File: config.mk
export PLATFORM = ihp-sg13g2
export DESIGN_NAME = controle_divisao
export DESIGN_NICKNAME = d
export VERILOG_FILES = /design/src/rtl/controle_divisao.sv
export SDC_FILE = /design/constraint.sdc
export NUM_CORES = 1
export LEC_CHECK = 0
export ABC_AREA = 1
export CAP_MARGIN = 20
export CORE_ASPECT_RATIO = 1.25
export CORE_MARGIN = 20
export CORE_UTILIZATION = 50
export DETAILED_ROUTE_END_ITERATION = 12
export DONT_BUFFER_PORTS = 1
export GPL_TIMING_DRIVEN = 0
export PLACE_DENSITY = 0.7
export SETUP_SLACK_MARGIN = 0.2
export SYNTH_ARGS = -nofsm -noshare
export SYNTH_HDL_FRONTEND = slang
export SYNTH_SLANG_ARGS = --single-unit
File: constraint.sdc
create_clock -name clk -period 4.4 [get_ports clk]
set_input_delay 0.66 -clock clk [delete_from_list [all_inputs] [get_ports clk]]
set_output_delay 0.66 -clock clk [all_outputs]
set_load 0.01 [all_outputs]
File: src/rtl/controle_divisao.sv
// Multi-cycle Goldschmidt divider sequencer that time-shares one WIDTH x WIDTH multiplier.
// Define GSD_ARREDONDA_EN to round half up on every product slice instead of truncating.
module controle_divisao #(
   parameter int WIDTH      = 20,
   parameter int FRAC       = 12,
   parameter int ITER       = 5,
   parameter int SHIFT_INIT = 7
) (
   input  logic             clk,
   input  logic             rst,
   input  logic             inicio,
   output logic             pronto,
   input  logic [WIDTH-1:0] dividendo,
   input  logic [WIDTH-1:0] divisor,
   input  logic [WIDTH-1:0] fator_inicial,
   output logic [WIDTH-1:0] quociente,
   output logic             valido,
   input  logic             aceita,
   output logic             ocupado,
   output logic             erro_div0,
   output logic [1:0]       dbg_estado
);

   localparam int CW = $clog2(ITER) + 1;
   localparam logic [WIDTH-1:0]   TWO     = WIDTH'(1) << (FRAC + 1);
   localparam logic [CW-1:0]      CNT_ULT = CW'(ITER - 1);
`ifdef GSD_ARREDONDA_EN
   localparam logic [2*WIDTH-1:0] ARRED   = (2*WIDTH)'(1) << (FRAC - 1);
`else
   localparam logic [2*WIDTH-1:0] ARRED   = '0;
`endif

   typedef enum logic [1:0] {
      OCIOSO = 2'd0,
      MUL_N  = 2'd1,
      MUL_D  = 2'd2,
      FIM    = 2'd3
   } estado_t;

   estado_t          r_estado, w_estado_nxt;
   logic [WIDTH-1:0] r_n, r_d, r_f, r_quoc;
   logic [WIDTH-1:0] w_n_nxt, w_d_nxt, w_f_nxt, w_quoc_nxt;
   logic [CW-1:0]    r_cnt, w_cnt_nxt;
   logic             r_valido, w_valido_nxt;
   logic             r_erro, w_erro_nxt;

   // Single shared multiplier: F times N in MUL_N, F times D otherwise.
   logic [WIDTH-1:0]   w_op;
   logic [2*WIDTH-1:0] w_prod, w_prod_aj;
   logic [WIDTH-1:0]   w_slice;
   logic [WIDTH-1:0]   w_f_inicial;
   logic               w_unused_bits;

   assign w_op          = (r_estado == MUL_N) ? r_n : r_d;
   assign w_prod        = {{WIDTH{1'b0}}, r_f} * {{WIDTH{1'b0}}, w_op};
   assign w_prod_aj     = w_prod + ARRED;
   assign w_slice       = w_prod_aj[WIDTH+FRAC-1:FRAC];
   assign w_unused_bits = ^{w_prod_aj[2*WIDTH-1:WIDTH+FRAC], w_prod_aj[FRAC-1:0]};
   assign w_f_inicial   = (fator_inicial != '0) ? fator_inicial : (divisor >> SHIFT_INIT);

   always_ff @(posedge clk) begin
      if (rst) begin
         r_estado <= OCIOSO;
         r_n      <= '0;
         r_d      <= '0;
         r_f      <= '0;
         r_cnt    <= '0;
         r_quoc   <= '0;
         r_valido <= 1'b0;
         r_erro   <= 1'b0;
      end else begin
         r_estado <= w_estado_nxt;
         r_n      <= w_n_nxt;
         r_d      <= w_d_nxt;
         r_f      <= w_f_nxt;
         r_cnt    <= w_cnt_nxt;
         r_quoc   <= w_quoc_nxt;
         r_valido <= w_valido_nxt;
         r_erro   <= w_erro_nxt;
      end
   end

   // Handshakes: a request is taken on an edge with inicio && pronto; a result
   // is held while valido && !aceita and retired on an edge with valido && aceita.
   always_comb begin
      w_estado_nxt = r_estado;
      w_n_nxt      = r_n;
      w_d_nxt      = r_d;
      w_f_nxt      = r_f;
      w_cnt_nxt    = r_cnt;
      w_quoc_nxt   = r_quoc;
      w_valido_nxt = r_valido;
      w_erro_nxt   = r_erro;
      case (r_estado)
         OCIOSO: begin
            if (inicio) begin
               if (divisor != '0) begin
                  w_n_nxt      = dividendo;
                  w_d_nxt      = divisor;
                  w_f_nxt      = w_f_inicial;
                  w_cnt_nxt    = '0;
                  w_estado_nxt = MUL_N;
               end else begin
                  w_quoc_nxt   = '1;
                  w_erro_nxt   = 1'b1;
                  w_valido_nxt = 1'b1;
                  w_estado_nxt = FIM;
               end
            end
         end
         MUL_N: begin
            w_n_nxt      = w_slice;
            w_estado_nxt = MUL_D;
         end
         MUL_D: begin
            // F = 2 - D wraps modulo 2^WIDTH, matching the unsaturated slice.
            w_d_nxt = w_slice;
            w_f_nxt = TWO - w_slice;
            if (r_cnt == CNT_ULT) begin
               w_quoc_nxt   = r_n;
               w_valido_nxt = 1'b1;
               w_erro_nxt   = 1'b0;
               w_estado_nxt = FIM;
            end else begin
               w_cnt_nxt    = r_cnt + CW'(1);
               w_estado_nxt = MUL_N;
            end
         end
         FIM: begin
            if (aceita) begin
               w_valido_nxt = 1'b0;
               w_estado_nxt = OCIOSO;
            end
         end
         default: w_estado_nxt = OCIOSO;
      endcase
   end

   assign pronto     = (r_estado == OCIOSO);
   assign ocupado    = (r_estado == MUL_N) || (r_estado == MUL_D);
   assign quociente  = r_quoc;
   assign valido     = r_valido;
   assign erro_div0  = r_erro;
   assign dbg_estado = r_estado;

endmodule

==> out/metrics.yaml, run 1 <==
run:
  maxCapViolCount: 0
logic_synthesis:
  synth_top_area_share_pct: 17.09
  ys_types: 37
  synth_area_leaders: "xor2_1 (17%), nand2_1 (14%), dfrbpq_1 (13%)"
  ys_seq_area_share_pct: 13.12
  synth_comb_area_leader: "simple AND/OR/NAND/NOR gates"
  synthesis.instances: 3037
  synth-xor-area-share_pct: 26.14
  synth.mux.area_fraction_pct: 0.05520
  synth.largest_area_cell: "xor2_1"
  synthFlopType: "dfrbpq_1"
  synth_compound_area_share_pct: 15.54
  syn_area_sq_um: 32870
  yosys.area_share.simple_pct: 35.88
  synth_warnings: 1
  synthTopCellsByCount: "nand2_1 (635), xor2_1 (387), nor2_1 (310)"
  syn_area_per_cell_sq_um: 10.82
  ys_seq_elements: 88
  synth_most_common_cell: "nand2_1"
run_status:
  failed_checks: "max-fanout violations, negative setup slack"
  outcome: "finished with violations"
timing:
  drv_fanout: 1
  fin_skew_ns: 0.01181
  setup_tns_ns: -27.58
  timing.fmax_mhz: 182.3
  drv_slew: 0
  fin_crit_sh_pct: 124.7
  rsz0062_at_grt: "true"
  setup_slack_ns: -1.086
  slew_headroom_pct: 84.31
  finalCriticalPeriod_ns: 5.486
  hold_viol_final: 0
  fin_hold_ws_ns: 0.3087
  max_slew.worst_pin.slew_ns: 0.3935
  setup_viol: 44
global_route:
  grt_overflow_total: 0
  grt_start_max_net_pins: 17
  grt_pass1_vias: 20293
  grt_pass1_wl_um: 139200
  antenna_found_initial: 0
  grt.total_usage_pct: 13.58
setup_path:
  max_stage_delay_ns: 0.23
  required_ns: 4.50
  endpoint_kind: "register"
  worstSetupPathType: "reg2reg"
  arrival_ns: 5.58
  startpoint: "dbg_estado[1]$_SDFFE_PP0P_"
  timing.rr.start: "dbg_estado[1]$_SDFFE_PP0P_"
  crit_path_start_kind: "register"
  crit_slowest_cell: "dfrbpq_2"
  crit_top_cell: "nand2_2"
  reg2reg_slack_ns: -1.09
  cp_max_fo: 8
floorplanning:
  initial_core_util_pct: 50.64
  rows: 75
  die_w_um: 269.3
  nWellTaps: 0
  core_sq_um: 64910
  pin_count: 90
  dieArea_sq_um: 87970
  die_h_um: 326.7
worst_hold_path:
  hold_start: "r_d[5]$_SDFFE_PP0P_"
  hold_class: "reg2reg"
cells_and_area:
  area_growth_syn_to_layout_pct: 21.54
  finalNonFillerCells: 3704
  n_antenna_cell: 0
  drive_gt1_share_pct: 11.72
  final_nets: 3755
placed_design:
  pre_cts_slack_ns: -1.835
  portBuffers: 0
  place_hpwl_um: 73630
  place_inst: 3233
  finalWeightedCongestion: 0.5074
route:
  drc_errors: 0
  routed-via-count: 22365
  postRouteAntennaNets: 0
  first_pass_iters: 5
  post_drt_via_cell_ratio: 6.038
  routed_wl_um: 94410
  wl_per_cell_um: 25.49
  drt_iter0_drc: 1625
clocking:
  clk_pin_slew_ns: 0.03
  cts_hold_buf: 0
  insertion_delay_ns: 0.22
  htreeDepth: 4
  cts_buffer_depth: 2
  cts.sinks: 88
  clock-root-buffer: "buf_16"
  cts_tree: "done"
  cts-buffers-inserted: 17
pwr:
  peakVddDrop_mv: 11.49
  leakagePower_nw: 1779
  powerDensity_nw_per_um2: 218.3
power breakdown:
group          switching (mW)  internal [mW]
clock                   0.278          0.580
sequential             0.0526           1.22
combinational            3.51           3.08
total                    3.84           4.88
cells in the final DEF, fill, tap and decap left out, types with 2 or more instances in the layout:
master | netlist | layout
nand2_1 | 635 | 558
buf_1 | 79 | 551
xor2_1 | 387 | 387
nor2_1 | 310 | 294
a21oi_1 | 295 | 271
inv_1 | 231 | 221
xnor2_1 | 205 | 205
nand2_2 | 85 | 162
nand3_1 | 150 | 150
o21ai_1 | 110 | 110
tiehi | 1 | 88
dfrbpq_1 | 88 | 86
nand2b_1 | 90 | 85
a21o_1 | 83 | 82
and2_1 | 74 | 73
buf_2 | 19 | 62
nor2b_1 | 68 | 59
buf_8 | 16 | 40
buf_16 | 7 | 37
a21oi_2 | 10 | 34
nor2_2 | 12 | 28
inv_2 | 7 | 18
inv_4 | 8 | 13
nor2b_2 | 3 | 12
buf_4 | 9 | 12
a221oi_1 | 11 | 11
nor4_1 | 9 | 8
nand2b_2 | 2 | 7
or2_1 | 7 | 7
nand3b_1 | 7 | 7
a22oi_1 | 7 | 7
nor3_1 | 4 | 4
nand4_1 | 3 | 3
inv_8 | 0 | 2
inv_16 | 2 | 2
dfrbpq_2 | 0 | 2
layer usage:
| metal | vias to the layer above | global-route usage (%) | routed length, um |
|---|---|---|---|
| Metal3 | 1484 | 17.89 | 34160 |
| Metal1 | 10861 | - | - |
| Metal4 | 24 | 3.395 | 13130 |
| Metal5 | - | 0 | 192 |
| Metal2 | 9996 | 35.28 | 46930 |
cell type report:
class	count	area [sq um]
inverter	248	1537
timing repair buffer	548	4899
clock inverter	8	43.55
tie	88	638.7
multi-input combinational	2570	26060
sequential	88	4315
clock buffer	24	821.9
fill	3644	24960
buffer	130	1637
repair_timing:
| item | CTS | global route |
|---|---|---|
| pin swaps | 145 | 152 |
| gates resized for setup | 188 | 103 |
| cloned | 0 | 0 |
| endpoints found under the setup margin | 59 | 59 |
| setup buffers | 361 | 78 |
cells by family (layout without fill, tap and decap cells):
| family | count (synthesis) | in the layout |
|---|---|---|
| other | 1 | 88 |
| AOI/OAI and AO/OA | 516 | 516 |
| xor gates and xnor gates | 592 | 592 |
| and+or+nand+nor | 1461 | 1461 |
| muxes | 1 | 1 |
| DFF | 88 | 88 |
| buffers and inverters | 378 | 958 |
per-stage QoR:
step	cell area, sq um	util, %	power [mW]
after CTS	38900	59.92	7.879
final	39950	61.54	8.721
after global routing	39950	61.54	9.180
after floorplan	33510	-	4.348
after detailed placement	34300	52.84	5.469
after global placement	33510	51.62	5.301
worst max-delay path: cells and delay by family, from the launching register on:
kind | cells | cell delay (ns)
AOI/OAI and AO/OA | 2 | 0.10
and+or+nand+nor | 19 | 1.38
muxes | 1 | 0.18
DFF | 1 | 0.23
xor gates and xnor gates | 12 | 2.07
buffers and inverters | 18 | 1.39
registers in the layout, indices dropped and copies added (netlist names):
signal	cells
r_f	20
quociente	20
r_d	20
r_cnt	4
valido	1
r_n	20
erro_div0	1
dbg_estado	2
worst paths after layout:
kind                          end  cells after the start
max          r_f[19]$_SDFFE_PP0P_                     52
max reg2reg  r_f[19]$_SDFFE_PP0P_                     52
min reg2reg   r_d[5]$_SDFFE_PP0P_                      2
min           r_d[5]$_SDFFE_PP0P_                      2
(Power assumes the default switching activity.)
==> inputs of run 2 (changes only) <==
- HOLD_SLACK_MARGIN: not set -> 0.05
- SETUP_SLACK_MARGIN: 0.2 -> 0.5
- clock period: 4.4 -> 4.6 ns (I/O delays scaled with it)
==> run 2 against run 1 <==
Against the previous run:
- the flow still finishes with violations (max-fanout violations, negative setup slack)
- global-route usage shrank 0.13 points
- maximum frequency is 3.3% lower
- sequential cell count did not move
- combinational power decreased by 5.5%
- clock skew down 0.0065 ns
- count of clock-buffer cells in the layout is 1 lower
- largest cell class unchanged
==> out/metrics.yaml, run 2 (synthesis results as in run 1) <==
run_status:
  outcome: "finished with violations"
  failed_checks: "max-fanout violations, negative setup slack"
setup_path:
  timing.rr.end: "r_f[8]$_SDFFE_PP0P_"
  max_stage_delay_ns: 0.22
  endpoint_kind: "register"
  arrival_ns: 5.73
  r2r_cells: 61
  crit_slowest_cell: "dfrbpq_2"
  reg2reg_slack_ns: -1.07
  timing.rr.start: "dbg_estado[1]$_SDFFE_PP0P_"
  worstSetupPathType: "reg2reg"
  cp_max_fo: 6
  required_ns: 4.66
  crit_path_start_kind: "register"
  crit_top_cell: "buf_1"
route:
  post_drt_via_cell_ratio: 6.106
  metal3WireLength_um: 34030
  routed-via-count: 22634
  drc_errors: 0
  postRouteAntennaNets: 0
  first_pass_iters: 5
  wl_metal2_um: 46580
  routed-wl-metal4_um: 14380
  routed_wl_um: 95380
  wl_per_cell_um: 25.73
  drt_iter0_drc: 1775
cells_and_area:
  drive_gt1_share_pct: 11.84
  fin_area_sq_um: 39950
  layout_commonest_cell: "nand2_1"
  area_growth_syn_to_layout_pct: 21.56
  final_nets: 3759
  n_antenna_cell: 0
  layout_common_cells: "nand2_1 (557), buf_1 (540), xor2_1 (387)"
worst_hold_path:
  holdPathEnd: "r_cnt[0]$_SDFFE_PP0P_"
  hold_start: "r_cnt[0]$_SDFFE_PP0P_"
  hold_class: "reg2reg"
  hold_depth: 1
floorplanning:
  initial_core_util_pct: 50.64
  nWellTaps: 0
  die_w_um: 269.3
  die_h_um: 326.7
  core_sq_um: 64910
  dieArea_sq_um: 87970
  pin_count: 90
  rows: 75
pwr:
  leakagePower_nw: 1773
  p_sw_mw: 3.651
  finalPower_mw: 8.260
  comb_power_share_pct: 75.4
  clkPwrFrac_pct: 9.9
  powerDensity_nw_per_um2: 206.7
  seqPwrFrac_pct: 14.7
  switching_share_pct: 44.20
  internal_power_mw: 4.607
  peakVddDrop_mv: 9.393
global_route:
  grt_pass1_wl_um: 138000
  grt_start_max_net_pins: 17
  grt_overflow_total: 0
  antenna_found_initial: 0
  grt_pass1_vias: 19935
  grt.total_usage_pct: 13.46
timing:
  rsz0062_at_grt: "true"
  finalCriticalPeriod_ns: 5.671
  fin_crit_sh_pct: 123.3
  timing.fmax_mhz: 176.3
  drv_slew: 0
  fin_skew_ns: 0.005318
  setup_viol: 47
  max_slew.worst_pin.slew_ns: 0.3915
  hold_viol_final: 0
  drv_fanout: 1
  setup_slack_ns: -1.071
  slew_headroom_pct: 84.38
placed_design:
  place_hpwl_um: 73910
  portBuffers: 0
  placed_area_sq_um: 34340
  finalWeightedCongestion: 0.5133
clocking:
  cts-buffers-inserted: 17
  clk_pin_slew_ns: 0.02
  cts_buffer_depth: 2
  clock-root-buffer: "buf_16"
  cts_hold_buf: 0
  insertion_delay_ns: 0.22
  cts.sinks: 88
  cts_tree: "done"
  htreeDepth: 4
run:
  maxCapViolCount: 0
## run 2: cell count changes in the layout (fill, tap and decap cells not counted), sizes merged
cell,change
buf,+3
## run 2: how the worst max path moves through the flow
stage	startpoint	endpoint	slack (ns)	depth (start not counted)
2_1_floorplan	dbg_estado[1]$_SDFFE_PP0P_	r_f[19]$_SDFFE_PP0P_	0.24	45
3_3_place_gp	dbg_estado[0]$_SDFFE_PP0P_	r_f[19]$_SDFFE_PP0P_	-0.86	43
3_5_place_dp	dbg_estado[1]$_SDFFE_PP0P_	r_f[19]$_SDFFE_PP0P_	-1.74	47
4_1_cts	dbg_estado[1]$_SDFFE_PP0P_	r_f[19]$_SDFFE_PP0P_	-0.60	52
5_1_grt	dbg_estado[1]$_SDFFE_PP0P_	r_f[8]$_SDFFE_PP0P_	-1.36	62
6_report	dbg_estado[1]$_SDFFE_PP0P_	r_f[8]$_SDFFE_PP0P_	-1.07	61
## run 2: metrics by stage
step | setup WS (ns) | instances | hold WS (ns) | utilization, % | TNS, ns
after floorplan | 0.2363 | 3124 | 0.2737 | - | 0
after global placement | -0.8578 | 3124 | 0.2948 | 51.69 | -13.35
after detailed placement | -1.741 | 3232 | 0.3048 | 52.90 | -51.86
after CTS | -0.5966 | 3580 | 0.3150 | 59.22 | -10.54
after global routing | -1.365 | 3707 | 0.3280 | 61.55 | -42.30
final | -1.071 | 3707 | 0.3139 | 61.55 | -28.74
## run 2: worst max-delay path: cells and delay by family (launching register included)
family	cells	cell delay, ns
compound gates	2	0.24
xor+xnor	9	1.32
buf+inv	37	2.78
flops	1	0.22
simple gates	13	0.95
## run 2: what timing repair did
action / in CTS / in global routing
pin swaps: 148 / 134
cloned: 0 / 0
endpoints found under the setup margin: 60 / 59
setup buffers: 317 / 126
gates resized for setup: 179 / 109
## run 2: layout make-up
type                    count  area (sq um)
repair buffers            552          4930
inverters                 248          1560
clock buffers              23         814.7
plain buffers             130          1629
multi-input cells        2570         26020
tie cells                  88         638.7
fillers                  3662         24960
flip-flops and latches     88          4315
clock inverters             8         43.55
## run 2: metal layers
layer	up-vias	part of all wire [%]	global-route usage, %
Metal5	-	0.41	0
Metal1	10876	-	-
Metal2	10027	49	34.97
Metal3	1667	36	17.86
Metal4	64	15	3.186
## run 2: power groups by stage
| stage | combinational [mW] | clock, mW | sequential, mW |
|---|---|---|---|
| 2_1_floorplan | 2.96 | 0 | 1.21 |
| 4_1_cts | 5.35 | 0.816 | 1.22 |
| 3_3_place_gp | 3.86 | 0 | 1.22 |
| 6_report | 6.23 | 0.818 | 1.22 |
| 3_5_place_dp | 4.03 | 0 | 1.22 |
| 5_1_grt | 6.63 | 0.846 | 1.22 |
==> inputs of run 3 (changes only) <==
- MAX_ROUTING_LAYER: not set -> Metal4
==> run 3 against run 2 <==
Against the previous run:
- the run still ends with max-fanout violations, negative setup slack unresolved
- register-to-register slack worse by 0.03 ns
- global-route usage is 5.2 points higher
- worst hold slack worse by 0.00090 ns
- combinational power is 2% lower
- final cell count stayed put
- sequential cell count stayed put
- critical path type unchanged
- largest power group unchanged
==> out/metrics.yaml, run 3 (synthesis results as in run 1) <==
run_status:
  outcome: "finished with violations"
  failed_checks: "max-fanout violations, negative setup slack"
clocking:
  clock-root-buffer: "buf_16"
  insertion_delay_ns: 0.22
  cts-buffers-inserted: 17
  cts_buffer_depth: 2
  cts.sinks: 88
  htreeDepth: 4
  cts_tree: "done"
  clk_pin_slew_ns: 0.02
placed_design:
  pre_cts_slack_ns: -1.741
  portBuffers: 0
  place_hpwl_um: 73910
  placed_area_sq_um: 34340
  finalWeightedCongestion: 0.6399
timing:
  rsz0062_at_grt: "true"
  setup_tns_ns: -27.35
  finalCriticalPeriod_ns: 5.703
  drv_slew: 0
  timing.fmax_mhz: 175.3
  fin_skew_ns: 0.006883
  setup_slack_ns: -1.103
  hold_viol_final: 0
  setup_viol: 45
  max_slew.worst_pin.slew_ns: 0.3919
  fin_crit_sh_pct: 124.0
  drv_fanout: 1
  slew_headroom_pct: 84.37
setup_path:
  crit_path_start_kind: "register"
  timing.rr.end: "r_f[8]$_SDFFE_PP0P_"
  arrival_ns: 5.76
  worstSetupPathType: "reg2reg"
  endpoint_kind: "register"
  crit_top_cell: "buf_1"
  required_ns: 4.65
  max_stage_delay_ns: 0.22
  reg2reg_slack_ns: -1.10
  cp_max_fo: 6
  r2r_cells: 61
  crit_slowest_cell: "dfrbpq_2"
  timing.rr.start: "dbg_estado[1]$_SDFFE_PP0P_"
cells_and_area:
  drive_gt1_share_pct: 11.57
  fin_util_pct: 61.39
  multi_input_area_sq_um: 25990
  register_area_sq_um: 4315
  num-fill-cells: 3673
  area_growth_syn_to_layout_pct: 21.25
  fin_area_sq_um: 39850
  n_antenna_cell: 0
  layout_common_cells: "nand2_1 (562), buf_1 (544), xor2_1 (387)"
  final_nets: 3759
  layout_commonest_cell: "nand2_1"
global_route:
  grt_pass1_vias: 20106
  grt_overflow_total: 0
  antenna_found_initial: 0
  grt.total_usage_pct: 18.62
  grt_start_max_net_pins: 17
  grt_pass1_wl_um: 138400
route:
  routed_wl_um: 95500
  wl_metal2_um: 46250
  metal3WireLength_um: 34550
  postRouteAntennaNets: 0
  routed-wl-metal4_um: 14700
  drc_errors: 0
  drt_iter0_drc: 1849
  routed-via-count: 22668
  highest_layer: "Metal4"
  wl_per_cell_um: 25.76
  post_drt_via_cell_ratio: 6.115
  first_pass_iters: 5
pwr:
  peakVddDrop_mv: 13.01
  leakagePower_nw: 1776
  powerDensity_nw_per_um2: 204.8
  finalPower_mw: 8.163
floorplanning:
  dieArea_sq_um: 87970
  initial_core_util_pct: 50.64
  core_sq_um: 64910
  pin_count: 90
  nWellTaps: 0
  die_h_um: 326.7
  die_w_um: 269.3
  rows: 75
worst_hold_path:
  hold_start: "r_cnt[0]$_SDFFE_PP0P_"
  hold_class: "reg2reg"
  hold_depth: 1
  holdPathEnd: "r_cnt[0]$_SDFFE_PP0P_"
run:
  maxCapViolCount: 0
==> run 3: cell count changes in the layout (fill, tap and decap cells not counted), moves of 4 or more <==
cell,delta
nand2_1,+5
buf_1,+4
buf_2,-4
nand2_2,-5
==> run 3: timing repair <==
| action | in CTS | in global routing |
|---|---|---|
| pin swaps | 148 | 144 |
| setup buffers | 317 | 126 |
| setup endpoints to repair | 60 | 59 |
| gates resized for setup | 179 | 96 |
| gates cloned | 0 | 0 |
| hold buffers | 0 | 0 |
==> run 3: report_power, final <==
part	internal, mW	switching, mW
clock	0.553	0.270
combinational	2.82	3.30
sequential	1.17	0.0494
total	4.54	3.62
==> run 3: worst max-delay path, delay by kind of cell, from the launching register on <==
family | cells | cell delay (ns)
simple gates | 14 | 1.01
xor+xnor | 9 | 1.33
buf+inv | 36 | 2.72
compound gates | 2 | 0.27
flops | 1 | 0.22
==> run 3: final cells by class <==
type                       count  share of cell area, %
buffer                       130                  4.089
clock buffer                  23                  2.044
clock inverter                 8                 0.1093
inverter                     248                  3.879
multi-input combinational   2570                  65.23
sequential                    88                  10.83
tie                           88                  1.603
timing repair buffer         552                  12.22
==> run 3: stage by stage <==
| stage | cells | hold WS [ns] |
|---|---|---|
| floorplan | 3124 | 0.2737 |
| global placement | 3124 | 0.2948 |
| detailed placement | 3232 | 0.3048 |
| CTS | 3580 | 0.3150 |
| global route | 3707 | 0.3280 |
| finish | 3707 | 0.3130 |
==> run 3: how the worst max path moves through the flow <==
stage,start,endpoint,slack (ns),depth (start not counted)
floorplan,dbg_estado[1]$_SDFFE_PP0P_,r_f[19]$_SDFFE_PP0P_,0.24,45
global placement,dbg_estado[0]$_SDFFE_PP0P_,r_f[19]$_SDFFE_PP0P_,-0.86,43
detailed placement,dbg_estado[1]$_SDFFE_PP0P_,r_f[19]$_SDFFE_PP0P_,-1.74,47
CTS,dbg_estado[1]$_SDFFE_PP0P_,r_f[19]$_SDFFE_PP0P_,-0.60,52
global route,dbg_estado[1]$_SDFFE_PP0P_,r_f[8]$_SDFFE_PP0P_,-1.38,62
finish,dbg_estado[1]$_SDFFE_PP0P_,r_f[8]$_SDFFE_PP0P_,-1.10,61
==> run 3: layer usage <==
layer	vias to the layer above	global-route usage [%]
Metal5	-	-
Metal1	10869	-
Metal3	1758	17.88
Metal2	10041	34.65
Metal4	0	3.542
